## config.mk

```make
export PLATFORM = asap7
export DESIGN_NAME = decode_stage
export DESIGN_NICKNAME = d
export VERILOG_FILES = /design/src/rtl/decode_stage.sv
export SDC_FILE = /design/constraint.sdc
export NUM_CORES = 1
export LEC_CHECK = 0
export ABC_CLOCK_PERIOD_IN_PS = 310
export BUFFER_PORTS_ARGS = -buffer_cell BUFx2_ASAP7_75t_R
export CORE_ASPECT_RATIO = 0.5
export CORE_MARGIN = 1.2
export CORE_UTILIZATION = 55
export CORNER = BC
export DETAILED_ROUTE_END_ITERATION = 8
export GPL_ROUTABILITY_DRIVEN = 0
export PLACE_DENSITY = 0.83
export REMOVE_ABC_BUFFERS = 1
export SLEW_MARGIN = 40
export SYNTH_ARGS = -nofsm -noshare
export SYNTH_HDL_FRONTEND = slang
export SYNTH_SLANG_ARGS = --single-unit
```

## constraint.sdc

```tcl
# times in ps, capacitances in fF
create_clock -name clk -period 310 [get_ports clk]
set_input_delay 62 -clock clk [delete_from_list [all_inputs] [get_ports clk]]
set_output_delay 62 -clock clk [all_outputs]
set_load 10 [all_outputs]
```

## src/rtl/decode_stage.sv

```systemverilog
// Single registered MIPS decode stage with ready/valid handshake,
// load-use bubble insertion and flush.
module decode_stage #(
    parameter int unsigned ALUC_W    = 6,
    parameter bit          EN_BNE    = 1'b1,
    parameter bit          EN_SHIFTV = 1'b1,
    parameter bit          HAZARD_EN = 1'b1,
    parameter int unsigned CNT_W     = 16
) (
    input  logic              clk,
    input  logic              rst,
    input  logic              in_valid,
    output logic              in_ready,
    input  logic [31:0]       inst,
    input  logic              flush,
    output logic              out_valid,
    input  logic              out_ready,
    output logic [ALUC_W-1:0] alu_op,
    output logic [4:0]        shamt,
    output logic [4:0]        rs,
    output logic [4:0]        rt,
    output logic [4:0]        rf_waddr,
    output logic [31:0]       imm,
    output logic              rf_we,
    output logic              dm_rd,
    output logic              dm_wr,
    output logic              use_imm,
    output logic              shift_var,
    output logic              is_branch,
    output logic              br_ne,
    output logic              is_jump,
    output logic              illegal,
    output logic [CNT_W-1:0]  stall_cnt
);

    typedef enum logic [3:0] {
        ALU_ADDU = 4'd0,  ALU_SUBU = 4'd1,  ALU_ADD  = 4'd2,  ALU_AND  = 4'd3,
        ALU_OR   = 4'd4,  ALU_NOR  = 4'd5,  ALU_XOR  = 4'd6,  ALU_SUB  = 4'd7,
        ALU_SLL  = 4'd8,  ALU_SRL  = 4'd9,  ALU_SRA  = 4'd10, ALU_SLT  = 4'd11,
        ALU_SLTU = 4'd12, ALU_MOVN = 4'd13, ALU_MOVZ = 4'd14, ALU_LUI  = 4'd15
    } alu_code_t;

    typedef enum logic [5:0] {
        OP_RTYPE = 6'h00, OP_J     = 6'h02, OP_BEQ   = 6'h04, OP_BNE  = 6'h05,
        OP_ADDI  = 6'h08, OP_ADDIU = 6'h09, OP_SLTI  = 6'h0A, OP_SLTIU = 6'h0B,
        OP_ANDI  = 6'h0C, OP_ORI   = 6'h0D, OP_XORI  = 6'h0E, OP_LUI  = 6'h0F,
        OP_LW    = 6'h23, OP_SW    = 6'h2B
    } opcode_t;

    logic [5:0]  op, fn;
    logic [4:0]  in_rs, in_rt, in_rd;
    logic [31:0] sext, zext;
    alu_code_t   d_alu;
    logic [4:0]  d_waddr;
    logic [31:0] d_imm;
    logic        d_we, d_rd, d_wr, d_uimm, d_svar, d_br, d_bne, d_jmp, d_ill;
    logic        reads_rt, hazard, in_fire, out_fire;

    assign op    = inst[31:26];
    assign fn    = inst[5:0];
    assign in_rs = inst[25:21];
    assign in_rt = inst[20:16];
    assign in_rd = inst[15:11];
    assign sext  = {{16{inst[15]}}, inst[15:0]};
    assign zext  = {16'h0000, inst[15:0]};

    always_comb begin
        d_alu   = ALU_ADDU;
        d_waddr = '0;
        d_imm   = '0;
        d_we    = 1'b0;
        d_rd    = 1'b0;
        d_wr    = 1'b0;
        d_uimm  = 1'b0;
        d_svar  = 1'b0;
        d_br    = 1'b0;
        d_bne   = 1'b0;
        d_jmp   = 1'b0;
        d_ill   = 1'b0;
        case (op)
            OP_RTYPE: begin
                d_we    = (inst != '0);
                d_waddr = in_rd;
                case (fn)
                    6'h00: d_alu = (inst == '0) ? ALU_ADDU : ALU_SLL;
                    6'h02: d_alu = ALU_SRL;
                    6'h03: d_alu = ALU_SRA;
                    6'h04: begin d_alu = ALU_SLL; d_svar = 1'b1; d_ill = !EN_SHIFTV; end
                    6'h06: begin d_alu = ALU_SRL; d_svar = 1'b1; d_ill = !EN_SHIFTV; end
                    6'h07: begin d_alu = ALU_SRA; d_svar = 1'b1; d_ill = !EN_SHIFTV; end
                    6'h0A: d_alu = ALU_MOVZ;
                    6'h0B: d_alu = ALU_MOVN;
                    6'h20: d_alu = ALU_ADD;
                    6'h21: d_alu = ALU_ADDU;
                    6'h22: d_alu = ALU_SUB;
                    6'h23: d_alu = ALU_SUBU;
                    6'h24: d_alu = ALU_AND;
                    6'h25: d_alu = ALU_OR;
                    6'h26: d_alu = ALU_XOR;
                    6'h27: d_alu = ALU_NOR;
                    6'h2A: d_alu = ALU_SLT;
                    6'h2B: d_alu = ALU_SLTU;
                    default: d_ill = 1'b1;
                endcase
            end
            OP_ADDI, OP_ADDIU, OP_SLTI, OP_SLTIU, OP_ANDI, OP_ORI, OP_XORI, OP_LUI: begin
                d_we    = 1'b1;
                d_waddr = in_rt;
                d_uimm  = 1'b1;
                d_imm   = sext;
                case (op)
                    OP_ADDI:  d_alu = ALU_ADD;
                    OP_SLTI:  d_alu = ALU_SLT;
                    OP_SLTIU: d_alu = ALU_SLTU;
                    OP_ANDI:  begin d_alu = ALU_AND; d_imm = zext; end
                    OP_ORI:   begin d_alu = ALU_OR;  d_imm = zext; end
                    OP_XORI:  begin d_alu = ALU_XOR; d_imm = zext; end
                    OP_LUI:   begin d_alu = ALU_LUI; d_imm = {inst[15:0], 16'h0000}; end
                    default:  d_alu = ALU_ADDU;
                endcase
            end
            OP_LW: begin d_we = 1'b1; d_waddr = in_rt; d_rd = 1'b1; d_uimm = 1'b1; d_imm = sext; end
            OP_SW: begin d_wr = 1'b1; d_uimm = 1'b1; d_imm = sext; end
            OP_BEQ: begin d_alu = ALU_SUBU; d_br = 1'b1; d_imm = sext; end
            OP_BNE: begin
                d_alu = ALU_SUBU; d_br = 1'b1; d_bne = 1'b1; d_imm = sext; d_ill = !EN_BNE;
            end
            OP_J:    d_jmp = 1'b1;
            default: d_ill = 1'b1;
        endcase
        // An illegal decode carries no side effects, whatever the case arms set.
        if (d_ill) begin
            d_alu   = ALU_ADDU;
            d_waddr = '0;
            d_imm   = '0;
            d_we    = 1'b0;
            d_rd    = 1'b0;
            d_wr    = 1'b0;
            d_uimm  = 1'b0;
            d_svar  = 1'b0;
            d_br    = 1'b0;
            d_bne   = 1'b0;
            d_jmp   = 1'b0;
        end
    end

    assign reads_rt = (op == OP_RTYPE) || (op == OP_SW) || (op == OP_BEQ) || (op == OP_BNE);
    assign hazard   = HAZARD_EN && out_valid && dm_rd && (rf_waddr != '0) && in_valid &&
                      ((in_rs == rf_waddr) || (reads_rt && (in_rt == rf_waddr)));
    assign in_ready = !rst && (!out_valid || out_ready) && !hazard && !flush;
    assign in_fire  = in_valid && in_ready;
    assign out_fire = out_valid && out_ready;

    always_ff @(posedge clk or posedge rst) begin
        if (rst) begin
            out_valid <= 1'b0;
            alu_op    <= '0;
            shamt     <= '0;
            rs        <= '0;
            rt        <= '0;
            rf_waddr  <= '0;
            imm       <= '0;
            rf_we     <= 1'b0;
            dm_rd     <= 1'b0;
            dm_wr     <= 1'b0;
            use_imm   <= 1'b0;
            shift_var <= 1'b0;
            is_branch <= 1'b0;
            br_ne     <= 1'b0;
            is_jump   <= 1'b0;
            illegal   <= 1'b0;
            stall_cnt <= '0;
        end else if (flush) begin
            out_valid <= 1'b0;
        end else if (in_fire) begin
            out_valid <= 1'b1;
            alu_op    <= ALUC_W'(d_alu);
            shamt     <= inst[10:6];
            rs        <= in_rs;
            rt        <= in_rt;
            rf_waddr  <= d_waddr;
            imm       <= d_imm;
            rf_we     <= d_we;
            dm_rd     <= d_rd;
            dm_wr     <= d_wr;
            use_imm   <= d_uimm;
            shift_var <= d_svar;
            is_branch <= d_br;
            br_ne     <= d_bne;
            is_jump   <= d_jmp;
            illegal   <= d_ill;
        end else if (out_fire) begin
            out_valid <= 1'b0;
            if (hazard && (stall_cnt != '1))
                stall_cnt <= stall_cnt + CNT_W'(1);
        end
    end

endmodule

```

== Word level (Yosys, flattened, before mapping) ==
Cells that the tools add are included.

* Bits of input ports: 37
* Bits in registers: 82
* Output and inout port bits: 85
* Word-level logic and storage cells: 124

* Muxes and demuxes: 32
* Bitwise gates (word level): 2
* Eq/ne operators: 33
* $add $sub $neg: 1
* Reduce and logical (&&, ||, !) cells: 39

{| class="wikitable"
|+ Operators with widths
! operator !! number
|-
| 32-bit one-hot mux with 2 select lines || 2
|-
| 6-bit equality test, second input constant || 12
|-
| 6-bit by 4-bit equality test with 1-bit output, second input constant || 10
|-
| 4-bit one-hot mux with 15 select lines || 1
|-
| 32-bit logical NOT || 1
|-
| 32-bit 2-to-1 mux || 1
|-
| 32-bit nonzero test || 1
|-
| 6-bit by 3-bit equality test with 1-bit output, second input constant || 5
|-
| 4-bit one-hot mux with 7 select lines || 1
|-
| 1-bit 2-to-1 mux || 20
|-
| 6-bit by 2-bit equality test with 1-bit output, second input constant || 3
|-
| 18-bit OR reduction || 1
|-
| 16-bit by 1-bit adder with 16-bit output, second input constant || 1
|-
| 16-bit != test, second input constant || 1
|-
| 13-bit OR reduction || 1
|-
| 6-bit logical NOT || 2
|-
| 4-bit one-hot mux with 3 select lines || 1
|-
| 1-bit logical AND || 11
|-
| 5-bit equality test || 2
|-
| 5-bit one-hot mux with 2 select lines || 1
|-
| 10-bit OR reduction || 1
|-
| 9-bit OR reduction || 1
|-
| 4-bit 2-to-1 mux || 2
|-
| 8-bit OR reduction || 1
|-
| other kinds (12) || 24
|}

== Depth between registers and ports, before layout ==
Gate-level depths: netlist (run 1).

* Depth after elaboration: 13
* Gate-level depth with buffers: 9
* Gate-level depth less buffers: 6

== Least setup slack after synthesis (run 1) ==
OpenSTA, ideal clock, no wires.

* Path kind: in2out
* From: input port inst[31]
* To: output port in_ready
* Buffers on the path: 2
* Data arrival time: 222.2 ps
* Cell stages on the path: 7
* Data required time: 248.0 ps
* Setup slack: 25.8 ps
* Path through: BUFx2 -> NAND2x1 -> OR4x1 -> AOI21x1 -> AOI21x1 -> BUFx3 -> OA211x2

* Longest elaborated chain between the ends: 10
* Elaborated cells on any way between the ends: 13
* Those cells by class: 3 x eq/ne; 10 x reduce/logical

{| class="wikitable"
|+ Ends and longest elaborated chain
! element !! line !! RTL
|-
| from (decl) || 14 || <nowiki>input logic [31:0] inst,</nowiki>
|-
| 6-bit equality test / 6-bit logical NOT (equally long branches) || 147 || <nowiki>assign reads_rt = (op == OP_RTYPE) || (op == OP_SW) || (op == OP_BEQ) || (op == OP_BNE);</nowiki>
|-
| 1-bit logical OR (2 in a row) || 147 ||
|-
| 1-bit logical OR (*) || 147 ||
|-
| 1-bit logical AND (*) || 149 || <nowiki>((in_rs == rf_waddr) || (reads_rt && (in_rt == rf_waddr)));</nowiki>
|-
| 1-bit logical OR (*) || 149 ||
|-
| 1-bit logical AND (*) || 148 || <nowiki>assign hazard = HAZARD_EN && out_valid && dm_rd && (rf_waddr != '0) && in_valid &&</nowiki>
|-
| 1-bit logical NOT (*) || 150 || <nowiki>assign in_ready = !rst && (!out_valid || out_ready) && !hazard && !flush;</nowiki>
|-
| 1-bit logical AND (*) (2 in a row) || 150 ||
|-
| to (decl) || 13 || <nowiki>output logic in_ready,</nowiki>
|}

Mark *: on every way between the ends. The rest lies on a longest branch, timed or not.

== Final worst setup path (run 1) ==
* From: register rf_waddr[2]
* To: output port in_ready

* Longest elaborated chain between the ends: 7
* Elaborated cells on any way between the ends: 11
* Those cells by class: 2 x eq/ne; 9 x reduce/logical

{| class="wikitable"
|+ Ends and longest elaborated chain
! element !! line !! RTL
|-
| from (decl) || 22 || <nowiki>output logic [4:0] rf_waddr,</nowiki>
|-
| from (signal assigned) || 181 || <nowiki>rf_waddr <= d_waddr;</nowiki>
|-
| 5-bit equality test / 5-bit nonzero test (equally long branches) || 149, 148 ||
|-
| 1-bit logical AND, on equally long branches || 149, 148 ||
|-
| 1-bit logical OR / 1-bit logical AND (equally long branches) || 149, 148 ||
|-
| 1-bit logical AND (*) || 148 ||
|-
| 1-bit logical NOT (*) || 150 ||
|-
| 1-bit logical AND (*) (2 in a row) || 150 ||
|}

Marked as above.

==> impl_metrics.yaml, run 1 <==
critical_path:
  startpoint: "rf_waddr[2]$_DFFE_PP0P_"
  cp.required_ps: 248
  path_class: "reg2out"
  worstRegToRegCells: 8
  cp-start-kind: "flop"
  endpoint_kind: "output port"
  r2r_start: "rf_waddr[2]$_DFFE_PP0P_"
  rr_endpoint: "is_jump$_DFFE_PP0P_"
  rrSetupSlack_ps: 36
  crit_fanout: 4
  arrival_ps: 243
drt:
  routed_wirelength_um: 1540
  drc_errors: 0
  ant_nets: 0
  drt_first_pass_iters: 3
  first_iter_violations: 107
  vias: 5496
  wl_per_cell_um: 1.99
  vias_per_cell: 7.11
timing:
  clock.fmax_mhz: 3280
  worstMarginPinSlew_ps: 140
  slew-limit-headroom_pct: 56.2
  drv_slew: 0
  setup_slack_ps: 5.37
  fin_crit_ps: 305
  hold_violations: 0
  hold_ws_ps: 31.2
  fin_skew_ps: 2.36
  setup_viol: 0
  post-route-period-util_pct: 98.3
  fin_tns_setup_ps: 0
min_path:
  hold_end: "rs[0]$_DFFE_PP0P_"
  hold_path_class: "in2reg"
  min_from: "inst[21]"
  min_path_cells: 2
clocking:
  clock-sinks: 82
  clk_pin_slew_ps: 17
  worstSkewPairLatency_ps: 47
  htree_levels: 3
  cts_root_buf: "BUFx4"
  cts_tree: "done"
  hold_buffers: 0
  clock_path_buffers: 2
  numCtsBuffers: 9
run_status:
  status: "finished clean"
global_route:
  grt_pass1_wl_um: 2490
  grt_start_max_net_pins: 41
  gr-total-overflow: 0
  grt_pass1_vias: 4981
  track_usage_pct: 9.98
floorplan:
  fp.dieW_um: 18.2
  num_rows: 28
  start_util_pct: 57.9
  pin_count: 122
  die_area_um2: 188
  core_area_um2: 119
  die_h_um: 10.3
yosys:
  synth_seq_area_share_pct: 45.0
  yosys_most_used_dff: "DFFASRHQNx1"
  yosys_warnings: 1
  synth.avg_cell_area_um2: 0.134
  netlist_area_um2: 69.0
  ys_ff_latch: 82
  syn_inst: 514
  async_reset_ff_share_pct: 100
  synthDistinctLibCells: 34
pwr:
  power.static_leakage_uw: 0.0439
  power_density_mw_per_mm2: 12200
  peakVddDrop_uv: 3760
finish:
  fill_cells: 685
  n_antenna_cell: 0
  drive_above_1_share_pct: 32.8
  syn_to_final_growth_pct: 22.1
  nets: 750
  fin_cells: 773
placed_design:
  hpwl_um: 1150
  io_buffers: 119
  place_ws_ps: 27.1
  dpl.cell_count: 749
run:
  drv_cap: 0
==> cells by family (layout without fill, tap and decap cells) <==
family	count (synthesis)	in the layout	synth area share (%)
other cells	2	84	0.127
compound gates	135	135	20.0
simple gates	138	138	18.9
flops	82	82	45.0
buf+inv	132	253	9.99
xor+xnor	25	25	5.98
==> routing by layer <==
metal | share of wire, % | routed length (um) | track usage [%]
M7 | 0 | 0 | 0
M6 | 0 | 0 | 0
M5 | 5.1 | 79 | 3.41
M4 | 11 | 162 | 2.91
M3 | 48 | 734 | 19.1
M2 | 37 | 564 | 23.3
==> metrics by stage <==
| stage | total power, uW | util (%) | cell area [um^2] |
|---|---|---|---|
| 6_report | 1030 | 70.7 | 84.3 |
| 3_3_place_gp | 759 | 68.5 | 81.6 |
| 3_5_place_dp | 761 | 68.5 | 81.6 |
| 4_1_cts | 1030 | 70.6 | 84.2 |
| 2_1_floorplan | 670 | - | 70.0 |
| 5_1_grt | 1060 | 70.7 | 84.3 |
==> cells in the mapped netlist (3+ instances only) <==
cell type    number  area share [%]
XNOR2x1           8             2.0
OR4x1            17             2.5
AOI21x1           9             1.5
OR3x1            15             1.9
AO221x1           6             1.3
OR5x1            15             2.5
OA21x2           36             5.3
BUFx2            29             3.1
OA211x2           9             1.5
BUFx3             4            0.51
INVx1            98             6.2
XNOR2x2          13             3.0
AND3x1           29             3.7
NOR2x1            4            0.51
AND4x1            4            0.59
NAND2x1          36             4.6
DFFASRHQNx1      82              45
XOR2x2            4            0.93
AO32x1            3            0.51
AND2x2            9             1.1
OAI21x1           7             1.2
AO21x1           60             7.6
==> layout make-up <==
| cell class | count | area (um^2) | share of cell area [%] |
|---|---|---|---|
| Clock buffer | 14 | 1.75 | 2.08 |
| Clock inverter | 1 | 0.0729 | 0.0865 |
| Inverter | 98 | 4.30 | 5.10 |
| Multi-Input combinational cell | 298 | 31.0 | 36.7 |
| Sequential cell | 82 | 31.1 | 36.9 |
| Tap cell | 56 | 1.63 | 1.94 |
| Tie cell | 84 | 3.67 | 4.36 |
| Timing Repair Buffer | 140 | 10.8 | 12.8 |
==> report_power, final <==
part / leakage (uW) / total [uW] / internal [uW] / switching [uW]
combinational: 0.0334 / 391 / 130 / 261
sequential: 0.00904 / 367 / 340 / 27.8
clock: 0.00146 / 271 / 140 / 131
==> layout by cell type, fill, tap and decap left out, drive strengths merged <==
cell type,instances
XNOR2,21
OR2,2
AOI22,1
AND3,29
AO221,6
OAI21,7
AO22,2
XOR2,4
TIEHI,82
AOI21,9
AND5,2
DFFASRHQN,82
NOR2,5
OA21,36
AOI211,1
OR4,17
OR3,19
OR5,15
TIELO,2
OA211,9
NAND2,36
AO21,60
OAI22,1
INV,99
AO32,3
AND4,4
AND2,9
BUF,154
==> how the worst max path moves through the flow <==
stage | endpoint | slack [ps] | depth (start not counted)
floorplan | alu_op[1]$_DFFE_PP0P_ | -114 | 6
global placement | in_ready | 29 | 7
detailed placement | in_ready | 27 | 7
CTS | in_ready | 0.6 | 7
global route | in_ready | -0.03 | 7
finish | in_ready | 5 | 6
==> critical path: stages (launching register included) <==
cell and delay, ps:
DFFASRHQNx1 52, AND5x1 25, OR4x1 38, AOI21x1 21, AOI21x1 12, OA211x2 29
BUFx6f 17
==> flip-flops by register name, indices dropped and copies added, names as in the netlist <==
signal,count
imm,32
stall_cnt,16
rf_waddr,5
rs,5
rt,5
shamt,5
alu_op,4
br_ne,1
dm_rd,1
dm_wr,1
illegal,1
is_branch,1
is_jump,1
out_valid,1
rf_we,1
shift_var,1
use_imm,1
==> repair_timing <==
action	CTS	global route
pin swaps	0	3
hold endpoints to repair	0	0
endpoints found under the setup margin	1	1
gates resized for setup	1	2
setup buffers	8	1
No activity file was read; power rests on OpenSTA's default activity.
==> run 2: changes to the inputs <==
--- a/config.mk
+++ b/config.mk
@@ -11,8 +11,10 @@
 export CORE_MARGIN = 1.2
 export CORE_UTILIZATION = 55
 export CORNER = BC
+export CTS_CLUSTER_SIZE = 10
 export DETAILED_ROUTE_END_ITERATION = 8
 export GPL_ROUTABILITY_DRIVEN = 0
+export MAX_ROUTING_LAYER = M5
 export PLACE_DENSITY = 0.83
 export REMOVE_ABC_BUFFERS = 1
 export SLEW_MARGIN = 40
==> impl_metrics.yaml, run 2 (synthesized netlist as in run 1, its figures left out) <==
clocking:
  numCtsBuffers: 9
  worstSkewPairLatency_ps: 49
  htree_levels: 3
  clock-sinks: 82
  clk_pin_slew_ps: 18
  cts_root_buf: "BUFx4"
  cts_tree: "done"
  clock_path_buffers: 2
  hold_buffers: 0
critical_path:
  cp-start-kind: "flop"
  endpoint_kind: "output port"
  path_delay_family: "compound AO/OA/AOI/OAI gates"
  crit_fanout: 4
  slowest_stage: "DFFASRHQNx1"
  path_cells: "AND5x1 -> OR4x1 -> AOI21x1 -> AOI21x1 -> OA211x2 -> BUFx6f"
  crit_top_cell: "AOI21x1"
  arrival_ps: 244
  path_buf_inv: 1
  slowest_delay_ps: 54
  cp.required_ps: 248
  path_class: "reg2out"
global_route:
  grt_pass1_wl_um: 2500
  grt_pass1_vias: 5019
  track_usage_pct: 13.0
  gr-total-overflow: 0
  grt_start_max_net_pins: 41
pwr:
  p_sw_uw: 432
  peakVddDrop_uv: 4680
  total_power_uw: 1050
  p_int_uw: 618
  power_density_mw_per_mm2: 12400
  p_sw_share_pct: 41.1
  p_seq_share_pct: 35.0
  pwr-share-clk_pct: 27.8
  pwr-share-comb_pct: 37.2
  power.static_leakage_uw: 0.0442
timing:
  fin_skew_ps: 4.13
  slew-limit-headroom_pct: 53.4
  rsz0062_at_grt: "yes"
  clock.fmax_mhz: 3260
  hold_violations: 0
  post-route-period-util_pct: 98.9
  fin_crit_ps: 306
  drv_slew: 0
  setup_viol: 0
  worstMarginPinSlew_ps: 149
finish:
  n_antenna_cell: 0
  layout_common_cells: "BUFx2 (119), INVx1 (97), DFFASRHQNx1 (82), TIEHIx1 (82), AO21x1 (59)"
  nets: 752
  largest-register: "imm"
  largest_reg_flops: 32
  fin_util_pct: 71.0
  drive_above_1_share_pct: 33.1
  layout_commonest_cell: "BUFx2"
  syn_to_final_growth_pct: 22.6
  top_regs: "imm x32, stall_cnt x16"
drt:
  drt_first_pass_iters: 4
  vias: 5512
  ant_nets: 0
  wl_per_cell_um: 2.02
  drc_errors: 0
  vias_per_cell: 7.10
  routed_wirelength_um: 1570
  first_iter_violations: 123
placed_design:
  io_buffers: 119
  hpwl_um: 1160
min_path:
  hold_path_class: "in2reg"
run:
  drv_cap: 0
floorplan:
  die_area_um2: 188
  fp.dieW_um: 18.2
  core_area_um2: 119
  num_rows: 28
  pin_count: 122
  start_util_pct: 57.9
  die_h_um: 10.3
run_status:
  status: "finished clean"
[run 2: changes by cell type in the layout (fill, tap and decap cells not counted), sizes merged]
cell  previous run  this run
INV             99       100
BUF            154       156
[run 2: area by class of cell]
cell class / instances / area, um^2
flip-flops and latches: 82 / 31.1
clock inverters: 2 / 0.190
clock buffers: 14 / 1.81
well taps: 56 / 1.63
multi-input cells: 298 / 31.0
repair buffers: 142 / 10.9
fillers: 659 / 34.6
inverters: 98 / 4.30
tie cells: 84 / 3.67
[run 2: metrics by stage]
stage | hold slack [ps] | area [um^2] | instances | setup WS [ps] | setup TNS, ps
2_1_floorplan | 36.9 | 70.0 | 562 | -114 | -6043
3_3_place_gp | 37.9 | 81.6 | 749 | 28.6 | 0
3_5_place_dp | 38.1 | 81.6 | 749 | 27.1 | 0
4_1_cts | 28.7 | 84.4 | 774 | 1.55 | 0
5_1_grt | 27.0 | 84.6 | 776 | -2.33 | -2.33
6_report | 29.6 | 84.6 | 776 | 3.54 | 0
[run 2: power groups by stage]
stage          Sequential [uW]  Combinational (uW)  Clock, uW
6_report                   368                 390        292
3_5_place_dp               376                 385          0
2_1_floorplan              374                 297          0
5_1_grt                    369                 403        305
3_3_place_gp               376                 383          0
4_1_cts                    367                 390        293
[run 2: layer usage]
metal	GRT usage (%)	share of wire, %	routed length, um	vias up
M7	-	0	0	-
M6	-	0	0	0
M5	4.06	5.7	89	0
M4	2.99	9.3	146	101
M3	19.1	47	742	395
M2	23.0	38	591	2990
M1	-	-	-	2026
[run 2: path summary, 6_finish.rpt]
check                                        startpoint                     to  slack [ps]  depth (start not counted)
worst max-delay path            rf_waddr[0]$_DFFE_PP0P_               in_ready           4                          6
worst min-delay path                           inst[24]      rs[3]$_DFFE_PP0P_          30                          2
worst max register to register  rf_waddr[0]$_DFFE_PP0P_    is_jump$_DFFE_PP0P_          24                          9
worst min register to register        dm_wr$_DFFE_PP0P_      dm_wr$_DFFE_PP0P_          38                          1
max in group asynchronous                           rst     imm[5]$_DFFE_PP0P_         184                          3
min in group asynchronous                           rst  out_valid$_DFFE_PP0P_          36                          2
[run 2: what timing repair did]
action                     in CTS  in global routing
pin swaps                       1                  4
resized for setup               1                  2
setup endpoints to repair       1                  1
setup buffers                   9                  2
[run 2: worst reg2reg max path: stages (launching register included)]
cell and delay [ps]:
DFFASRHQNx1 53, AND5x1 33, OR4x1 23, AOI21x1 16
BUFx3 17, BUFx3 13, AO21x2 34, BUFx6f 27
OR5x1 49, OAI21x1 7
==> run 3: changes to the inputs <==
--- a/config.mk
+++ b/config.mk
@@ -15,7 +15,7 @@
 export DETAILED_ROUTE_END_ITERATION = 8
 export GPL_ROUTABILITY_DRIVEN = 0
 export MAX_ROUTING_LAYER = M5
-export PLACE_DENSITY = 0.83
+export PLACE_DENSITY = 0.92
 export REMOVE_ABC_BUFFERS = 1
 export SLEW_MARGIN = 40
 export SYNTH_ARGS = -nofsm -noshare
==> impl_metrics.yaml, run 3 (synthesized netlist as in run 1, its figures left out) <==
timing:
  hold_ws_ps: 24.8
  worstMarginPinSlew_ps: 175
  post-route-period-util_pct: 97.8
  drv_slew: 0
  setup_slack_ps: 6.69
  fin_tns_setup_ps: 0
  clock.fmax_mhz: 3300
  hold_violations: 0
  fin_skew_ps: 3.43
  rsz0062_at_grt: "no"
  setup_viol: 0
  fin_crit_ps: 303
  slew-limit-headroom_pct: 45.4
placed_design:
  dpl.cell_count: 747
  place_ws_ps: 27.9
  io_buffers: 119
  hpwl_um: 1160
  dpl-instance-area_um2: 81.5
critical_path:
  startpoint: "rf_waddr[1]$_DFFE_PP0P_"
  crit_fanout: 3
  rrSetupSlack_ps: 29
  worstRegToRegCells: 8
  arrival_ps: 241
  rr_endpoint: "imm[19]$_DFFE_PP0P_"
  path_cells: "BUFx3 -> XNOR2x2 -> OR5x1 -> NOR2x1 -> AOI21x1 -> OA211x2 -> BUFx6f"
  slowest_stage: "DFFASRHQNx1"
  endpoint_kind: "output port"
  path_class: "reg2out"
  cp-start-kind: "flop"
  cp.required_ps: 248
  r2r_start: "rf_waddr[2]$_DFFE_PP0P_"
  slowest_delay_ps: 46
pwr:
  pwr-share-clk_pct: 24.7
  p_sw_share_pct: 42.0
  power.static_leakage_uw: 0.0440
  p_sw_uw: 424
  p_seq_share_pct: 36.4
  pwr-share-comb_pct: 38.8
  peakVddDrop_uv: 3780
  power_density_mw_per_mm2: 12000
  p_int_uw: 585
floorplan:
  die_area_um2: 188
  start_util_pct: 57.9
  fp.dieW_um: 18.2
  pin_count: 122
  core_area_um2: 119
  num_rows: 28
  die_h_um: 10.3
clocking:
  clk_pin_slew_ps: 20
  hold_buffers: 0
  numCtsBuffers: 9
  htree_levels: 3
  clock_path_buffers: 2
  cts_tree: "done"
  cts_root_buf: "BUFx4"
  clock-sinks: 82
  worstSkewPairLatency_ps: 49
finish:
  nets: 752
  syn_to_final_growth_pct: 22.0
  layout_commonest_cell: "BUFx2"
  largest-register: "imm"
  n_antenna_cell: 0
  top_regs: "imm x32, stall_cnt x16"
  layout_common_cells: "BUFx2 (118), INVx1 (97), DFFASRHQNx1 (82), TIEHIx1 (82), AO21x1 (59)"
  largest_reg_flops: 32
  final_cell_area_um2: 84.2
  fin_cells: 773
  drive_above_1_share_pct: 32.9
drt:
  ant_nets: 0
  routed-wl-m4_um: 181
  wl_per_cell_um: 2.08
  route.m3.wl_um: 773
  routed_wirelength_um: 1610
  drt-m2-wl_um: 540
  drc_errors: 0
  vias_per_cell: 7.32
  drt_first_pass_iters: 4
  vias: 5660
  first_iter_violations: 178
run_status:
  status: "finished clean"
min_path:
  hold_path_class: "in2async"
global_route:
  grt_start_max_net_pins: 83
  grt_pass1_vias: 5062
  grt_pass1_wl_um: 2560
  gr-total-overflow: 0
  track_usage_pct: 13.3
run:
  drv_cap: 0
run 3: timing repair:
item | CTS | global route
setup buffers | 10 | 3
resized for setup | 1 | 3
gates cloned | 0 | 0
pin swaps | 0 | 3
endpoints found under the setup margin | 1 | 1
run 3: stage by stage:
step / util, % / total power, uW
floorplan: - / 670
global placement: 68.3 / 757
detailed placement: 68.3 / 760
CTS: 70.4 / 1010
global route: 70.6 / 1030
finish: 70.6 / 1010
run 3: power groups by stage:
stage / Combinational [uW] / Clock, uW / Sequential, uW
2_1_floorplan: 297 / 0 / 374
3_3_place_gp: 381 / 0 / 375
3_5_place_dp: 384 / 0 / 377
4_1_cts: 390 / 249 / 368
5_1_grt: 405 / 260 / 370
6_report: 392 / 250 / 368
run 3: cell type report:
type | instances | area (um^2)
clock buffer | 11 | 1.39
clock inverter | 2 | 0.146
fill | 555 | 35.0
inverter | 98 | 4.30
multi-input combinational | 298 | 31.0
sequential | 82 | 31.1
tap | 56 | 1.63
tie | 84 | 3.67
timing repair buffer | 142 | 11.0
run 3: worst max-delay path by stage:
| stage | end | slack [ps] | cells past startpoint |
|---|---|---|---|
| final | in_ready | 7 | 7 |
| after global placement | in_ready | 29 | 7 |
| after CTS | in_ready | 3 | 7 |
| after detailed placement | in_ready | 28 | 7 |
| after floorplan | alu_op[1]$_DFFE_PP0P_ | -114 | 6 |
| after global routing | in_ready | 0.4 | 6 |
run 3: worst max-delay path: cells and delay by family, from the launching register on:
kind                      cells  cell delay [ps]
and+or+nand+nor               2               48
DFF                           1               46
AOI/OAI and AO/OA             2               37
buffers and inverters         2               35
xor gates and xnor gates      1               25
run 3: routing by layer:
layer | part of all wire, % | global-route usage [%]
M5 | 6.9 | 4.73
M2 | 34 | 22.5
M7 | 0 | -
M6 | 0 | -
M4 | 11 | 2.65
M3 | 48 | 20.3
